$ cat src/rtl/transceiver_frame_tx.sv
// Tx frame builder: wraps ACK/NACK DLLPs and streamed TLP payloads into {k, byte} symbols
// with start/end K-codes and CRC-16, emitting idle K-codes between frames.
`ifndef K_CODE_START_DLLP
`define K_CODE_START_DLLP 8'h5C
`endif
`ifndef K_CODE_START_TLP
`define K_CODE_START_TLP 8'hFB
`endif

module transceiver_frame_tx #(
    parameter logic [7:0] K_START_DLLP = `K_CODE_START_DLLP,
    parameter logic [7:0] K_START_TLP  = `K_CODE_START_TLP,
    parameter logic [7:0] K_END        = 8'hFD,
    parameter logic [7:0] K_IDLE       = 8'hBC,
    parameter int         MAX_TLP_LEN  = 64
) (
    input  logic       i_sys_clk_120,
    input  logic       i_sys_arst_n,
    input  logic       i_link_up,
    input  logic       i_dllp_req,
    input  logic       i_dllp_ack,
    input  logic [7:0] i_dllp_seq,
    output logic       o_dllp_pending,
    input  logic       i_tlp_valid,
    input  logic [7:0] i_tlp_data,
    input  logic       i_tlp_last,
    input  logic [7:0] i_tlp_seq,
    output logic       o_tlp_ready,
    output logic       o_tlp_trunc,
    output logic [8:0] o_data,
    output logic [3:0] o_dbg_state
);

    // Payload handshake: a byte transfers on a rising edge where i_tlp_valid && o_tlp_ready;
    // ready depends only on FSM state and i_link_up, never on valid.
    typedef enum logic [3:0] {
        IDLE, D_TYPE, D_SEQ, T_SEQ, T_PAY, T_DROP, CRC_HI, CRC_LO, END
    } state_t;

    localparam logic [7:0] LAST_IDX = 8'(MAX_TLP_LEN - 1);

    state_t      state, state_nxt;
    logic [8:0]  sym_nxt;
    logic [15:0] crc, crc_nxt;
    logic [7:0]  cnt, cnt_nxt;
    logic        pend, pend_ack, frm_ack, drop_q, gap_q;
    logic [7:0]  pend_seq, frm_seq;
    logic        start_dllp, start_tlp, accept, cap_hit;

    function automatic logic [15:0] crc16_byte(input logic [15:0] c, input logic [7:0] d);
        logic [15:0] r;
        r = c;
        for (int i = 7; i >= 0; i--) begin
            if (r[15] ^ d[i]) r = {r[14:0], 1'b0} ^ 16'h1021;
            else              r = {r[14:0], 1'b0};
        end
        return r;
    endfunction

    assign o_tlp_ready    = i_link_up && (state == T_PAY || state == T_DROP);
    assign accept         = o_tlp_ready && i_tlp_valid;
    // gap_q blocks a start on the cycle right after END so frames are always idle-separated.
    assign start_dllp     = i_link_up && state == IDLE && !gap_q && pend;
    assign start_tlp      = i_link_up && state == IDLE && !gap_q && !pend && i_tlp_valid;
    assign cap_hit        = accept && state == T_PAY && !i_tlp_last && cnt == LAST_IDX;
    assign o_dllp_pending = pend;
    assign o_dbg_state    = state;

    always_comb begin
        state_nxt = state;
        sym_nxt   = {1'b1, K_IDLE};
        crc_nxt   = crc;
        cnt_nxt   = cnt;
        case (state)
            IDLE: begin
                if (start_dllp) begin
                    sym_nxt   = {1'b1, K_START_DLLP};
                    crc_nxt   = 16'hFFFF;
                    state_nxt = D_TYPE;
                end else if (start_tlp) begin
                    sym_nxt   = {1'b1, K_START_TLP};
                    crc_nxt   = 16'hFFFF;
                    cnt_nxt   = 8'd0;
                    state_nxt = T_SEQ;
                end
            end
            D_TYPE: begin
                sym_nxt   = {1'b0, frm_ack, 7'b0};
                crc_nxt   = crc16_byte(crc, {frm_ack, 7'b0});
                state_nxt = D_SEQ;
            end
            D_SEQ, T_SEQ: begin
                sym_nxt   = {1'b0, frm_seq};
                crc_nxt   = crc16_byte(crc, frm_seq);
                state_nxt = (state == D_SEQ) ? CRC_HI : T_PAY;
            end
            T_PAY: begin
                if (accept) begin
                    sym_nxt = {1'b0, i_tlp_data};
                    crc_nxt = crc16_byte(crc, i_tlp_data);
                    cnt_nxt = cnt + 8'd1;
                    if (i_tlp_last || cnt == LAST_IDX) state_nxt = CRC_HI;
                end
            end
            T_DROP: begin
                if (accept && i_tlp_last) state_nxt = IDLE;
            end
            CRC_HI: begin
                sym_nxt   = {1'b0, crc[15:8]};
                state_nxt = CRC_LO;
            end
            CRC_LO: begin
                sym_nxt   = {1'b0, crc[7:0]};
                state_nxt = END;
            end
            END: begin
                sym_nxt   = {1'b1, K_END};
                state_nxt = drop_q ? T_DROP : IDLE;
            end
            default: state_nxt = IDLE;
        endcase
        // Link loss aborts any frame without K_END.
        if (!i_link_up) begin
            state_nxt = IDLE;
            sym_nxt   = {1'b1, K_IDLE};
        end
    end

    always_ff @(posedge i_sys_clk_120 or negedge i_sys_arst_n) begin
        if (!i_sys_arst_n) begin
            state       <= IDLE;
            o_data      <= {1'b1, K_IDLE};
            crc         <= 16'hFFFF;
            cnt         <= 8'd0;
            pend        <= 1'b0;
            pend_ack    <= 1'b0;
            pend_seq    <= 8'd0;
            frm_ack     <= 1'b0;
            frm_seq     <= 8'd0;
            drop_q      <= 1'b0;
            gap_q       <= 1'b0;
            o_tlp_trunc <= 1'b0;
        end else begin
            state       <= state_nxt;
            o_data      <= sym_nxt;
            crc         <= crc_nxt;
            cnt         <= cnt_nxt;
            o_tlp_trunc <= cap_hit;
            gap_q       <= i_link_up && state == END;
            // A request coinciding with a start decision re-arms pending with the new values.
            if (!i_link_up) begin
                pend <= 1'b0;
            end else if (i_dllp_req) begin
                pend     <= 1'b1;
                pend_ack <= i_dllp_ack;
                pend_seq <= i_dllp_seq;
            end else if (start_dllp) begin
                pend <= 1'b0;
            end
            if (start_dllp) begin
                frm_ack <= pend_ack;
                frm_seq <= pend_seq;
            end else if (start_tlp) begin
                frm_seq <= i_tlp_seq;
            end
            if (!i_link_up)        drop_q <= 1'b0;
            else if (cap_hit)      drop_q <= 1'b1;
            else if (state == END) drop_q <= 1'b0;
        end
    end

endmodule
$ cat config.mk
export PLATFORM = asap7
export DESIGN_NAME = transceiver_frame_tx
export DESIGN_NICKNAME = d
export VERILOG_FILES = /design/src/rtl/transceiver_frame_tx.sv
export SDC_FILE = /design/constraint.sdc
export NUM_CORES = 1
export LEC_CHECK = 0
export BUFFER_PORTS_ARGS = -buffer_cell BUFx2_ASAP7_75t_R
export CAP_MARGIN = 15
export CORE_ASPECT_RATIO = 1.1
export CORE_MARGIN = 1.5
export CORE_UTILIZATION = 64
export CORNER = TC
export CTS_CLUSTER_SIZE = 10
export DETAILED_ROUTE_END_ITERATION = 10
export PLACE_DENSITY = 0.87
export REMOVE_ABC_BUFFERS = 1
export SYNTH_ARGS = -nofsm -noshare
export SYNTH_HDL_FRONTEND = slang
export SYNTH_SLANG_ARGS = --single-unit
export TNS_END_PERCENT = 30
$ cat constraint.sdc
# times in ps, capacitances in fF
create_clock -name i_sys_clk_120 -period 530 [get_ports i_sys_clk_120]
set_input_delay 0 -clock i_sys_clk_120 [delete_from_list [all_inputs] [get_ports i_sys_clk_120]]
set_output_delay 0 -clock i_sys_clk_120 [all_outputs]
set_load 1 [all_outputs]
==> results of run 1 <==
[kinds of logic after synthesis]
logic type	after synthesis	synth area share, %
AND/OR/NAND/NOR	129	20.5
AO/OA/AOI/OAI	110	22.5
flip-flops	59	38.5
buffers and inverters	58	5.80
XOR/XNOR	46	12.7
other	1	0.0753
[cell usage in the layout, fill, tap and decap left out, types with 6 or more instances in the layout]
cell type and count:
AND3x1_ASAP7_75t_R 15, TIEHIx1_ASAP7_75t_R 59, AOI21x1_ASAP7_75t_R 17, BUFx2_ASAP7_75t_R 123, NAND2x1_ASAP7_75t_R 39, XNOR2x2_ASAP7_75t_R 31
OR3x1_ASAP7_75t_R 13, AND2x2_ASAP7_75t_R 13, AO21x1_ASAP7_75t_R 16, DFFASRHQNx1_ASAP7_75t_R 59, OA211x2_ASAP7_75t_R 19, OR4x1_ASAP7_75t_R 12
OA21x2_ASAP7_75t_R 19, INVx1_ASAP7_75t_R 31, XOR2x2_ASAP7_75t_R 15, NOR2x1_ASAP7_75t_R 18, OAI22x1_ASAP7_75t_R 6, OR2x2_ASAP7_75t_R 7
AOI22x1_ASAP7_75t_R 10
[worst max-delay path, cell delays in order (launching register included)]
cell and delay, ps:
DFFASRHQNx1_ASAP7_75t_R 102, NAND2x1_ASAP7_75t_R 39, OR3x1_ASAP7_75t_R 40, AOI21x1_ASAP7_75t_R 51, NOR2x1_ASAP7_75t_R 76, AO32x1_ASAP7_75t_R 55
AOI21x1_ASAP7_75t_R 13
[sequential cells by signal, indices dropped and copies added, names as in the netlist]
| signal | cells |
|---|---|
| drop_q | 1 |
| pend_ack | 1 |
| frm_seq | 8 |
| o_dbg_state | 4 |
| cnt | 8 |
| o_data | 9 |
| frm_ack | 1 |
| o_dllp_pending | 1 |
| crc | 16 |
| o_tlp_trunc | 1 |
| gap_q | 1 |
| pend_seq | 8 |
[final timing paths]
check                                     from             end  cells past startpoint
min in group i_sys_clk_120       i_tlp_data[5]         crc[10]                      4
max in group asynchronous         i_sys_arst_n  o_dbg_state[2]                      4
worst min register to register      frm_seq[3]      frm_seq[3]                      1
worst max-delay path            o_dbg_state[0]         crc[14]                      6
worst min-delay path              i_sys_arst_n          crc[0]                      3
worst max register to register  o_dbg_state[0]         crc[14]                      6
[through the flow]
| step | utilization [%] | total power [mW] | setup slack (ps) |
|---|---|---|---|
| finish | 80.4 | 1.01 | 131 |
| global route | 80.4 | 1.04 | 118 |
| CTS | 79.9 | 1.00 | 138 |
| detailed placement | 73.1 | 0.902 | 139 |
| global placement | 73.1 | 0.892 | 147 |
| floorplan | - | 0.816 | 144 |
[layout make-up]
class                      count  share of cell area [%]
clock buffer                  13                    1.81
clock inverter                 3                   0.329
tie                           59                    3.64
sequential                    59                    31.6
tap                           72                    2.96
timing repair buffer         116                    12.0
inverter                      33                    2.08
multi-input combinational    285                    45.6
[power groups by stage]
stage / logic, mW / registers [mW] / clock network, mW
floorplan: 0.550 / 0.266 / 0
global placement: 0.620 / 0.272 / 0
detailed placement: 0.629 / 0.273 / 0
CTS: 0.640 / 0.269 / 0.0918
global route: 0.669 / 0.273 / 0.0976
finish: 0.648 / 0.270 / 0.0928
[repair_timing]
item | CTS | global route
endpoints found under the hold margin | 66 | 4
endpoints found under the setup margin | 0 | 0
hold buffers | 62 | 5
[layer usage]
metal  track usage, %  share of wire, %  up-vias
M1                  -                 -     1666
M5               2.59               2.8        0
M7                  0                 0        -
M3               22.4                52      377
M2               20.5                31     2454
M4               2.90                13       43
M6                  0                 0        0
==> out/qor.txt, run 1 <==
Run status: complete, no violations
Max-capacitance violation count: 0
Areal power density over the cells: 14,300 mW/mm²
Switching Share: 41.7%
Count of different cell masters after synthesis: 38
P_int: 589 µW
I/O Buffers: 46
Post-route fraction of the period consumed by the critical path: 75.3%
Total cell area at the placement stage: 64.5 µm²
M4 routed WL: 173 µm
Detail Route M3 WL: 681 µm
Lkg Pwr: 48.1 nW
Setup slack on the worst flop-to-flop path: 131 ps
Worst EP required: 575 ps
Area of the multi-input gates: 32.3 µm²
Number of hold-slack violations in the final timing report: 0
Final Max Slew Viols: 0
Number of standard cells in the layout, taps in and fillers out: 640
CTS clk-pin slew, worst paths: 34 ps
Clock insertion delay at the later pin of the skew report: 64 ps
Vias in the first global route: 4,139
Synth warnings: 1
First-pass GRT wire length: 2030 µm
Effective utilization at floorplan: 65.9%
Post-synthesis cell type with the largest combined area: DFFASRHQNx1_ASAP7_75t_R
Total setup violations reported at the end of the flow: 0
Maximum number of pins on one net before global-route repair: 27
Clock network fraction of total power: 9.2%
Count of placed standard cells including taps: 557
Drc violations: 0
Cell types with the largest area share after synthesis: DFFASRHQNx1_ASAP7_75t_R 38%, XNOR2x2_ASAP7_75t_R 8.6%, NAND2x1_ASAP7_75t_R 5.9%
Longest Clk Path Bufs: 2
Vertical extent of the die: 13.0 µm
CTS tree: built
Total wire length: 1300 µm
Routed length per instance: 2.03 µm
Fraction of final layout cells sized beyond drive strength 1: 43.5%
Synthesis-to-layout area growth: 22.0%
Smallest hold slack: 1.28 ps
Final-layout setup total negative slack: 0 ps
Average cell area after synthesis: 0.144 µm²
Number of standard-cell rows in the floorplan: 36
Worst IR drop on VDD: 4800 µV
Crit path DAT: 445 ps
Startpoint types: flop
FF/Latch Area: 22.4 µm²
Achievable clock frequency: 2500 MHz
Largest clock skew in the final design: 6.15 ps
H-tree level count: 3
Wire length the detailed router placed on M2: 409 µm
Class of the most critical hold timing path: input pin to async pin
Overall routing resource usage: 10.0%
Kind of capture point of the worst setup path: flop
CTS sink cnt: 59
Weighted congestion reported at the end of routability-driven placement: 0.585
RSZ-0062 raised after global routing: no
Proportion of netlist area held by the largest area contributor: 38.5%
Resize count post-CTS: 0
Number of fill cells: 415
Async set-reset flop share out of synthesis: 100%
Final Cell Area: 70.9 µm²
Final-stage net count: 594
Number of instances in the synthesized netlist: 403
Drt first pass iters: 4
Share of synthesized area occupied by flip-flops and latches: 38.5%
Antenna cell count: 0
Relative slew slack: 47.5%
Total clock buffers created by CTS: 9
Clk Tree Root Cell: BUFx2_ASAP7_75t_R
Full die area: 157 µm²
Fraction of power consumed by combinational cells: 64.1%
Largest fanout of any net on the critical path: 13
Number of DRC violations after detailed-routing iteration 0: 127
Final Critical Period: 399 ps
Category of the most critical setup path: flop to flop
Synthesis-stage register bit count: 59
Number of antenna-violating nets in the routed design: 0
Net switching power: 421 µW
Top cells by instance count after synthesis: 59 x DFFASRHQNx1_ASAP7_75t_R, 39 x NAND2x1_ASAP7_75t_R, 31 x INVx1_ASAP7_75t_R, 31 x XNOR2x2_ASAP7_75t_R, 20 x BUFx2_ASAP7_75t_R
Sequential group share of total power: 26.7%
Area of the core: 88.2 µm²
Post-synthesis cell area: 58.1 µm²
DIE WIDTH: 12.1 µm
Per-cell via count in the routed design: 7.09
Setup Fix Bufs, Post-CTS: 0
Total congestion overflow after global routing: 0
Num ports: 47
Most used standard cell by instance count after synthesis: DFFASRHQNx1_ASAP7_75t_R
Vias: 4,540
Most used flip-flop cell after synthesis: DFFASRHQNx1_ASAP7_75t_R
Transition time at the pin with the least slew margin: 168 ps
DP Wirelength: 888 µm
No activity file was read; power rests on OpenSTA's default activity.
==> inputs of run 2 (changes only) <==
Settings changed: CORE_UTILIZATION 64 to 60, PLACE_DENSITY 0.87 to 0.83.
Clock period 530 ps to 410 ps, I/O delays scaled along.
==> run 2 against run 1 <==
Against the previous run: sequential share of layout area down 0.33 points; sequential power up 29%; global-route usage down 0.13 points; sequential cell count unchanged; final area up 1.0%; largest cell class unchanged; highest routed layer unchanged.
==> out/qor.txt, run 2 (synthesis gave the netlist of run 1 again) <==
Category of the most critical setup path: flop to flop
Final Critical Period: 374 ps (-24.9 ps)
Area of the core: 93.3 µm² (+5.8%)
Reg with most FFs: crc
Per-cell via count in the routed design: 7.00 (-1.3%)
Lkg Pwr: 49.2 nW (+2.5%)
CP cell instances: AND3x2 > AND2x2 > OA21x2 > NOR2x1 > AO32x1 > AOI21x1
Number of standard-cell rows in the floorplan: 37 (+2.8%)
Largest register FFs: 16 (unchanged)
Startpoint types: flop
Class of the most critical hold timing path: input pin to flop
Largest stage delay on the critical path: 103 ps (about the same)
Effective utilization at floorplan: 62.3% (-3.6 points)
Number of DRC violations after detailed-routing iteration 0: 139 (+9.4%)
FF-to-FF path depth: 6 (unchanged)
M4 GRT Util: 2.27% (-0.63 points)
I/O Buffers: 46 (unchanged)
Cell depth of the worst min-delay path: 4
Clk Tree Root Cell: BUFx2_ASAP7_75t_R
Overall routing resource usage: 9.86% (-0.13 points)
Longest Clk Path Bufs: 2 (unchanged)
Total clock buffers created by CTS: 9 (unchanged)
Run status: complete, no violations
Critical Path Slowest Stage Cell: DFFASRHQNx1_ASAP7_75t_R
First-pass GRT wire length: 2090 µm (+2.8%)
Post-route fraction of the period consumed by the critical path: 91.3% (+16 points)
Grt M2 use: 21.6% (+1.1 points)
Total power after layout: 1.32 mW (+30%)
DIE WIDTH: 12.4 µm (+2.5%)
Drc violations: 0 (unchanged)
DP Wirelength: 917 µm (+3.2%)
Vias in the first global route: 4,199 (+1.4%)
Setup Fix Bufs, Post-CTS: 0 (unchanged)
Total wire length: 1320 µm (+1.7%)
Total congestion overflow after global routing: 0 (unchanged)
CTS sink cnt: 59 (unchanged)
Crit path buf inv count: 0 (unchanged)
Relative slew slack: 47.2% (-0.33 points)
Crit path DAT: 419 ps (-25 ps)
Crit-path leading delay family: simple AND/OR/NAND/NOR gates
Global-route M3 utilization: 20.9% (-1.5 points)
Largest regs: crc x16, o_data x9
End of the worst register-to-register path: crc[14]
RSZ-0062 raised after global routing: no
Setup slack on the worst flop-to-flop path: 36 ps (-95 ps)
Clock insertion delay at the later pin of the skew report: 64 ps (about the same)
Achievable clock frequency: 2670 MHz (+6.7%)
Routed length per instance: 2.03 µm (about the same)
Drt first pass iters: 4 (unchanged)
Hold_sp: i_tlp_data[5]
FF/Latch Area: 22.4 µm² (unchanged)
Weighted congestion reported at the end of routability-driven placement: 0.564 (-3.5%)
Area of the multi-input gates: 32.3 µm² (unchanged)
Largest fanout of any net on the critical path: 13 (unchanged)
Num ports: 47 (unchanged)
Leading cell type in the layout, fill and taps excluded: BUFx2_ASAP7_75t_R
Total setup violations reported at the end of the flow: 0 (unchanged)
Maximum number of pins on one net before global-route repair: 25 (-7.4%)
H-tree level count: 3 (unchanged)
CTS tree: built
Largest clock skew in the final design: 6.33 ps (+0.188 ps)
Reg2Reg Launch Point: o_dbg_state[0]
Number of fill cells: 460 (+11%)
End point of the worst hold path: crc[10]
Fraction of final layout cells sized beyond drive strength 1: 44.4% (+0.88 points)
Final-stage net count: 603 (+1.5%)
Busiest layer in global routing: M2
Number of hold-slack violations in the final timing report: 0 (unchanged)
Worst IR drop on VDD: 5800 µV (+21%)
CTS clk-pin slew, worst paths: 34 ps (about the same)
Antenna cell count: 0 (unchanged)
Leading cell types in the layout, fill and taps excluded: 126 x BUFx2_ASAP7_75t_R, 59 x DFFASRHQNx1_ASAP7_75t_R, 59 x TIEHIx1_ASAP7_75t_R
Areal power density over the cells: 18,400 mW/mm² (+29%)
Final Max Slew Viols: 0 (unchanged)
Final-layout setup total negative slack: 0 ps (unchanged)
Transition time at the pin with the least slew margin: 169 ps (+1.05 ps)
Max-capacitance violation count: 0 (unchanged)
Crit path from: o_dbg_state[0]
Vias: 4,557 (+0.37%)
Full die area: 165 µm² (+5.1%)
Kind of capture point of the worst setup path: flop
Number of antenna-violating nets in the routed design: 0 (unchanged)
Worst EP required: 455 ps (-120 ps)
Vertical extent of the die: 13.3 µm (+2.5%)
Synthesis-to-layout area growth: 23.2%
## run 2: layer usage
| metal | vias up | routed length (µm) |
|---|---|---|
| M7 | - | 0 |
| M6 | 0 | 0 |
| M5 | 0 | 42 |
| M4 | 46 | 152 |
| M3 | 352 | 685 |
| M2 | 2475 | 441 |
| M1 | 1684 | - |
## run 2: through the flow
step	worst slack [ps]	instance area (µm²)	util, %	std cells	hold slack (ps)
2_1_floorplan	24.1	58.7	-	436	-26.7
3_3_place_gp	50.0	65.1	69.8	566	27.1
3_5_place_dp	44.5	65.1	69.8	566	27.4
4_1_cts	39.3	71.5	76.6	649	0.438
5_1_grt	27.3	71.6	76.7	651	0.900
6_report	35.7	71.6	76.7	651	1.65
## run 2: worst max path at each step
stage               depth (start not counted)      end  slack, ps
global placement                            7   cnt[7]         50
CTS                                         7   cnt[7]         39
finish                                      6  crc[14]         36
global route                                7   cnt[7]         27
floorplan                                   6  crc[14]         24
detailed placement                          7   cnt[7]         44
## run 2: timing repair
| action | 4_1_cts | 5_1_grt |
|---|---|---|
| gates resized for setup | 0 | 0 |
| hold endpoints to repair | 68 | 7 |
| hold buffers | 67 | 2 |
## run 2: where the power goes
group / switching, mW / internal [mW]
Combinational: 0.389 / 0.463
Clock: 0.0645 / 0.0500
Sequential: 0.0934 / 0.256
Total: 0.547 / 0.769
## run 2: layout make-up
type                            count  share of cell area (%)
Clock buffer                       13                    1.69
Clock inverter                      3                   0.326
Inverter                           33                    2.06
Multi-Input combinational cell    285                    45.1
Sequential cell                    59                    31.2
Tap cell                           74                    3.01
Tie cell                           59                    3.60
Timing Repair Buffer              125                    12.9
## run 2: worst min-delay path, delay by kind of cell
family | cells | cell delay, ps
buffers and inverters | 1 | 18
AOI/OAI and AO/OA | 3 | 68
==> inputs of run 3 (changes only) <==
Settings changed: PLACE_DENSITY 0.83 to 0.82.
==> run 3 against run 2 <==
Against the previous run: largest cell class unchanged; setup slack worse by 2.8 ps; clock power is 5% lower; register-to-register slack lost 3 ps; critical endpoint is now cnt[7]; clock-buffer cell count fell by 1.
==> out/qor.txt, run 3 (synthesis gave the netlist of run 1 again) <==
Run status: complete, no violations
Clock insertion delay at the later pin of the skew report: 64 ps (about the same)
Clk Tree Root Cell: BUFx2_ASAP7_75t_R
Number of DRC violations after detailed-routing iteration 0: 116 (-17%)
Crit path DAT: 428 ps (+9 ps)
Startpoint types: flop
Critical Path Slowest Stage Cell: DFFASRHQNx1_ASAP7_75t_R
Number of antenna-violating nets in the routed design: 0 (unchanged)
Total congestion overflow after global routing: 0 (unchanged)
Lkg Pwr: 48.8 nW (-0.93%)
Number of standard-cell rows in the floorplan: 37 (unchanged)
Drc violations: 0 (unchanged)
CP cell instances: NAND2x1 > AOI211x1 > OR5x1 > OR5x1 > XOR2x2 > AND2x4
Effective utilization at floorplan: 62.3% (unchanged)
Worst EP required: 461 ps (+6 ps)
Post-route fraction of the period consumed by the critical path: 92.0% (+0.68 points)
Total power after layout: 1.30 mW (-0.84%)
Largest fanout of any net on the critical path: 12 (-1)
First-pass GRT wire length: 2030 µm (-2.6%)
FF/Latch Area: 22.4 µm² (unchanged)
Areal power density over the cells: 18,300 mW/mm² (-0.41%)
Full die area: 165 µm² (unchanged)
Max-capacitance violation count: 0 (unchanged)
Antenna cell count: 0 (unchanged)
Setup crit end: cnt[7]
Total wire length: 1290 µm (-2.6%)
Num ports: 47 (unchanged)
Vias: 4,601 (+0.97%)
Vias in the first global route: 4,184 (-0.36%)
Leading cell types in the layout, fill and taps excluded: 123 x BUFx2_ASAP7_75t_R, 59 x DFFASRHQNx1_ASAP7_75t_R, 59 x TIEHIx1_ASAP7_75t_R
Vertical extent of the die: 13.3 µm (unchanged)
Relative slew slack: 48.5% (+1.4 points)
I/O Buffers: 46 (unchanged)
Crit-path most repeated cell: OR5x1_ASAP7_75t_R
Final-layout setup total negative slack: 0 ps (unchanged)
H-tree level count: 3 (unchanged)
DP Wirelength: 889 µm (-3.0%)
Total setup violations reported at the end of the flow: 0 (unchanged)
Per-cell via count in the routed design: 7.10 (+1.4%)
Total stage count of the critical path: 6 (unchanged)
Reg with most FFs: crc
Drt first pass iters: 4 (unchanged)
Overall routing resource usage: 9.56% (-0.30 points)
Maximum number of pins on one net before global-route repair: 25 (unchanged)
Number of fill cells: 434 (-5.7%)
Class of the most critical hold timing path: input pin to flop
Smallest hold slack: 4.17 ps (+2.52 ps)
Crit path from: o_dbg_state[2]
Final-stage net count: 600 (-0.50%)
Setup slack on the worst flop-to-flop path: 33 ps (-3 ps)
CTS tree: built
Final Critical Period: 377 ps (+2.80 ps)
Hold_sp: i_link_up
FF-to-FF path depth: 6 (unchanged)
Reg2Reg Launch Point: o_dbg_state[2]
Resize count post-CTS: 0 (unchanged)
Transition time at the pin with the least slew margin: 165 ps (-4.39 ps)
Area of the multi-input gates: 32.3 µm² (unchanged)
DIE WIDTH: 12.4 µm (unchanged)
Total clock buffers created by CTS: 9 (unchanged)
Crit path buf inv count: 0 (unchanged)
Area of the core: 93.3 µm² (unchanged)
Setup slack at placement: 43.3 ps (-1.19 ps)
Achievable clock frequency: 2650 MHz (-0.74%)
Final design utilization: 76.4% (-0.33 points)
Routed length per instance: 1.99 µm (-2.1%)
Largest register FFs: 16 (unchanged)
Leading cell type in the layout, fill and taps excluded: BUFx2_ASAP7_75t_R
Synthesis-to-layout area growth: 22.7%
Worst IR drop on VDD: 6230 µV (+7.6%)
Final worst setup slack: 32.9 ps (-2.80 ps)
Largest regs: crc x16, o_data x9
Crit-path leading delay family: simple AND/OR/NAND/NOR gates
Weighted congestion reported at the end of routability-driven placement: 0.582 (+3.1%)
Setup Fix Bufs, Post-CTS: 0 (unchanged)
Kind of capture point of the worst setup path: flop
RSZ-0062 raised after global routing: no
Largest clock skew in the final design: 6.10 ps (-0.238 ps)
Fraction of final layout cells sized beyond drive strength 1: 44.1% (-0.29 points)
Final Max Slew Viols: 0 (unchanged)
Category of the most critical setup path: flop to flop
Number of hold-slack violations in the final timing report: 0 (unchanged)
Longest Clk Path Bufs: 2 (unchanged)
End of the worst register-to-register path: cnt[7]
CTS clk-pin slew, worst paths: 32 ps (-2 ps)
Largest stage delay on the critical path: 107 ps (+4 ps)
CTS sink cnt: 59 (unchanged)
[run 3: cell types whose count changed in the layout (fill, tap and decap cells not counted), sizes merged]
cell  change
BUF       -4
INV       +1
[run 3: per-stage QoR]
step,cell area [µm²],cells
after floorplan,58.7,436
after global placement,65.0,565
after detailed placement,65.0,565
after CTS,71.1,645
after global routing,71.3,648
final,71.3,648
[run 3: worst min-delay path by stage]
stage / to / slack, ps / cells after the start
finish: o_data[8] / 4 / 4
global route: o_data[8] / 0.3 / 4
CTS: crc[6] / 0.8 / 3
detailed placement: pend_seq[1] / 27 / 2
global placement: pend_seq[4] / 27 / 2
floorplan: crc[0] / -27 / 0
[run 3: worst register-to-register path, stage delays in order, from the launching register on]
cell	delay [ps]
DFFASRHQNx1_ASAP7_75t_R	107
NAND2x1_ASAP7_75t_R	60
AOI211x1_ASAP7_75t_R	19
OR5x1_ASAP7_75t_R	69
OR5x1_ASAP7_75t_R	56
XOR2x2_ASAP7_75t_R	36
AND2x4_ASAP7_75t_R	18
[run 3: routing by layer]
metal  wire length [µm]  track usage, %
M2                  397            19.7
M3                  678            21.2
M4                  172            2.52
M5                   39            2.82
M6                    0               0
M7                    0               0
[run 3: report_power, final]
part | internal [mW] | switching [mW] | total, mW | leakage [nW]
Combinational | 0.459 | 0.385 | 0.844 | 36.8
Clock | 0.0444 | 0.0650 | 0.109 | 1.47
Sequential | 0.256 | 0.0952 | 0.351 | 10.5
Total | 0.760 | 0.545 | 1.30 | 48.8
[run 3: what timing repair did]
action	4_1_cts	5_1_grt
hold buffers	64	3
endpoints found under the setup margin	0	0
hold endpoints to repair	54	8
[run 3: cell type report]
cell class / count / share of cell area [%]
clock buffers: 12 / 1.51
clock inverters: 4 / 0.409
inverters: 33 / 2.07
multi-input cells: 285 / 45.3
flip-flops and latches: 59 / 31.4
well taps: 74 / 3.03
tie cells: 59 / 3.62
repair buffers: 122 / 12.7
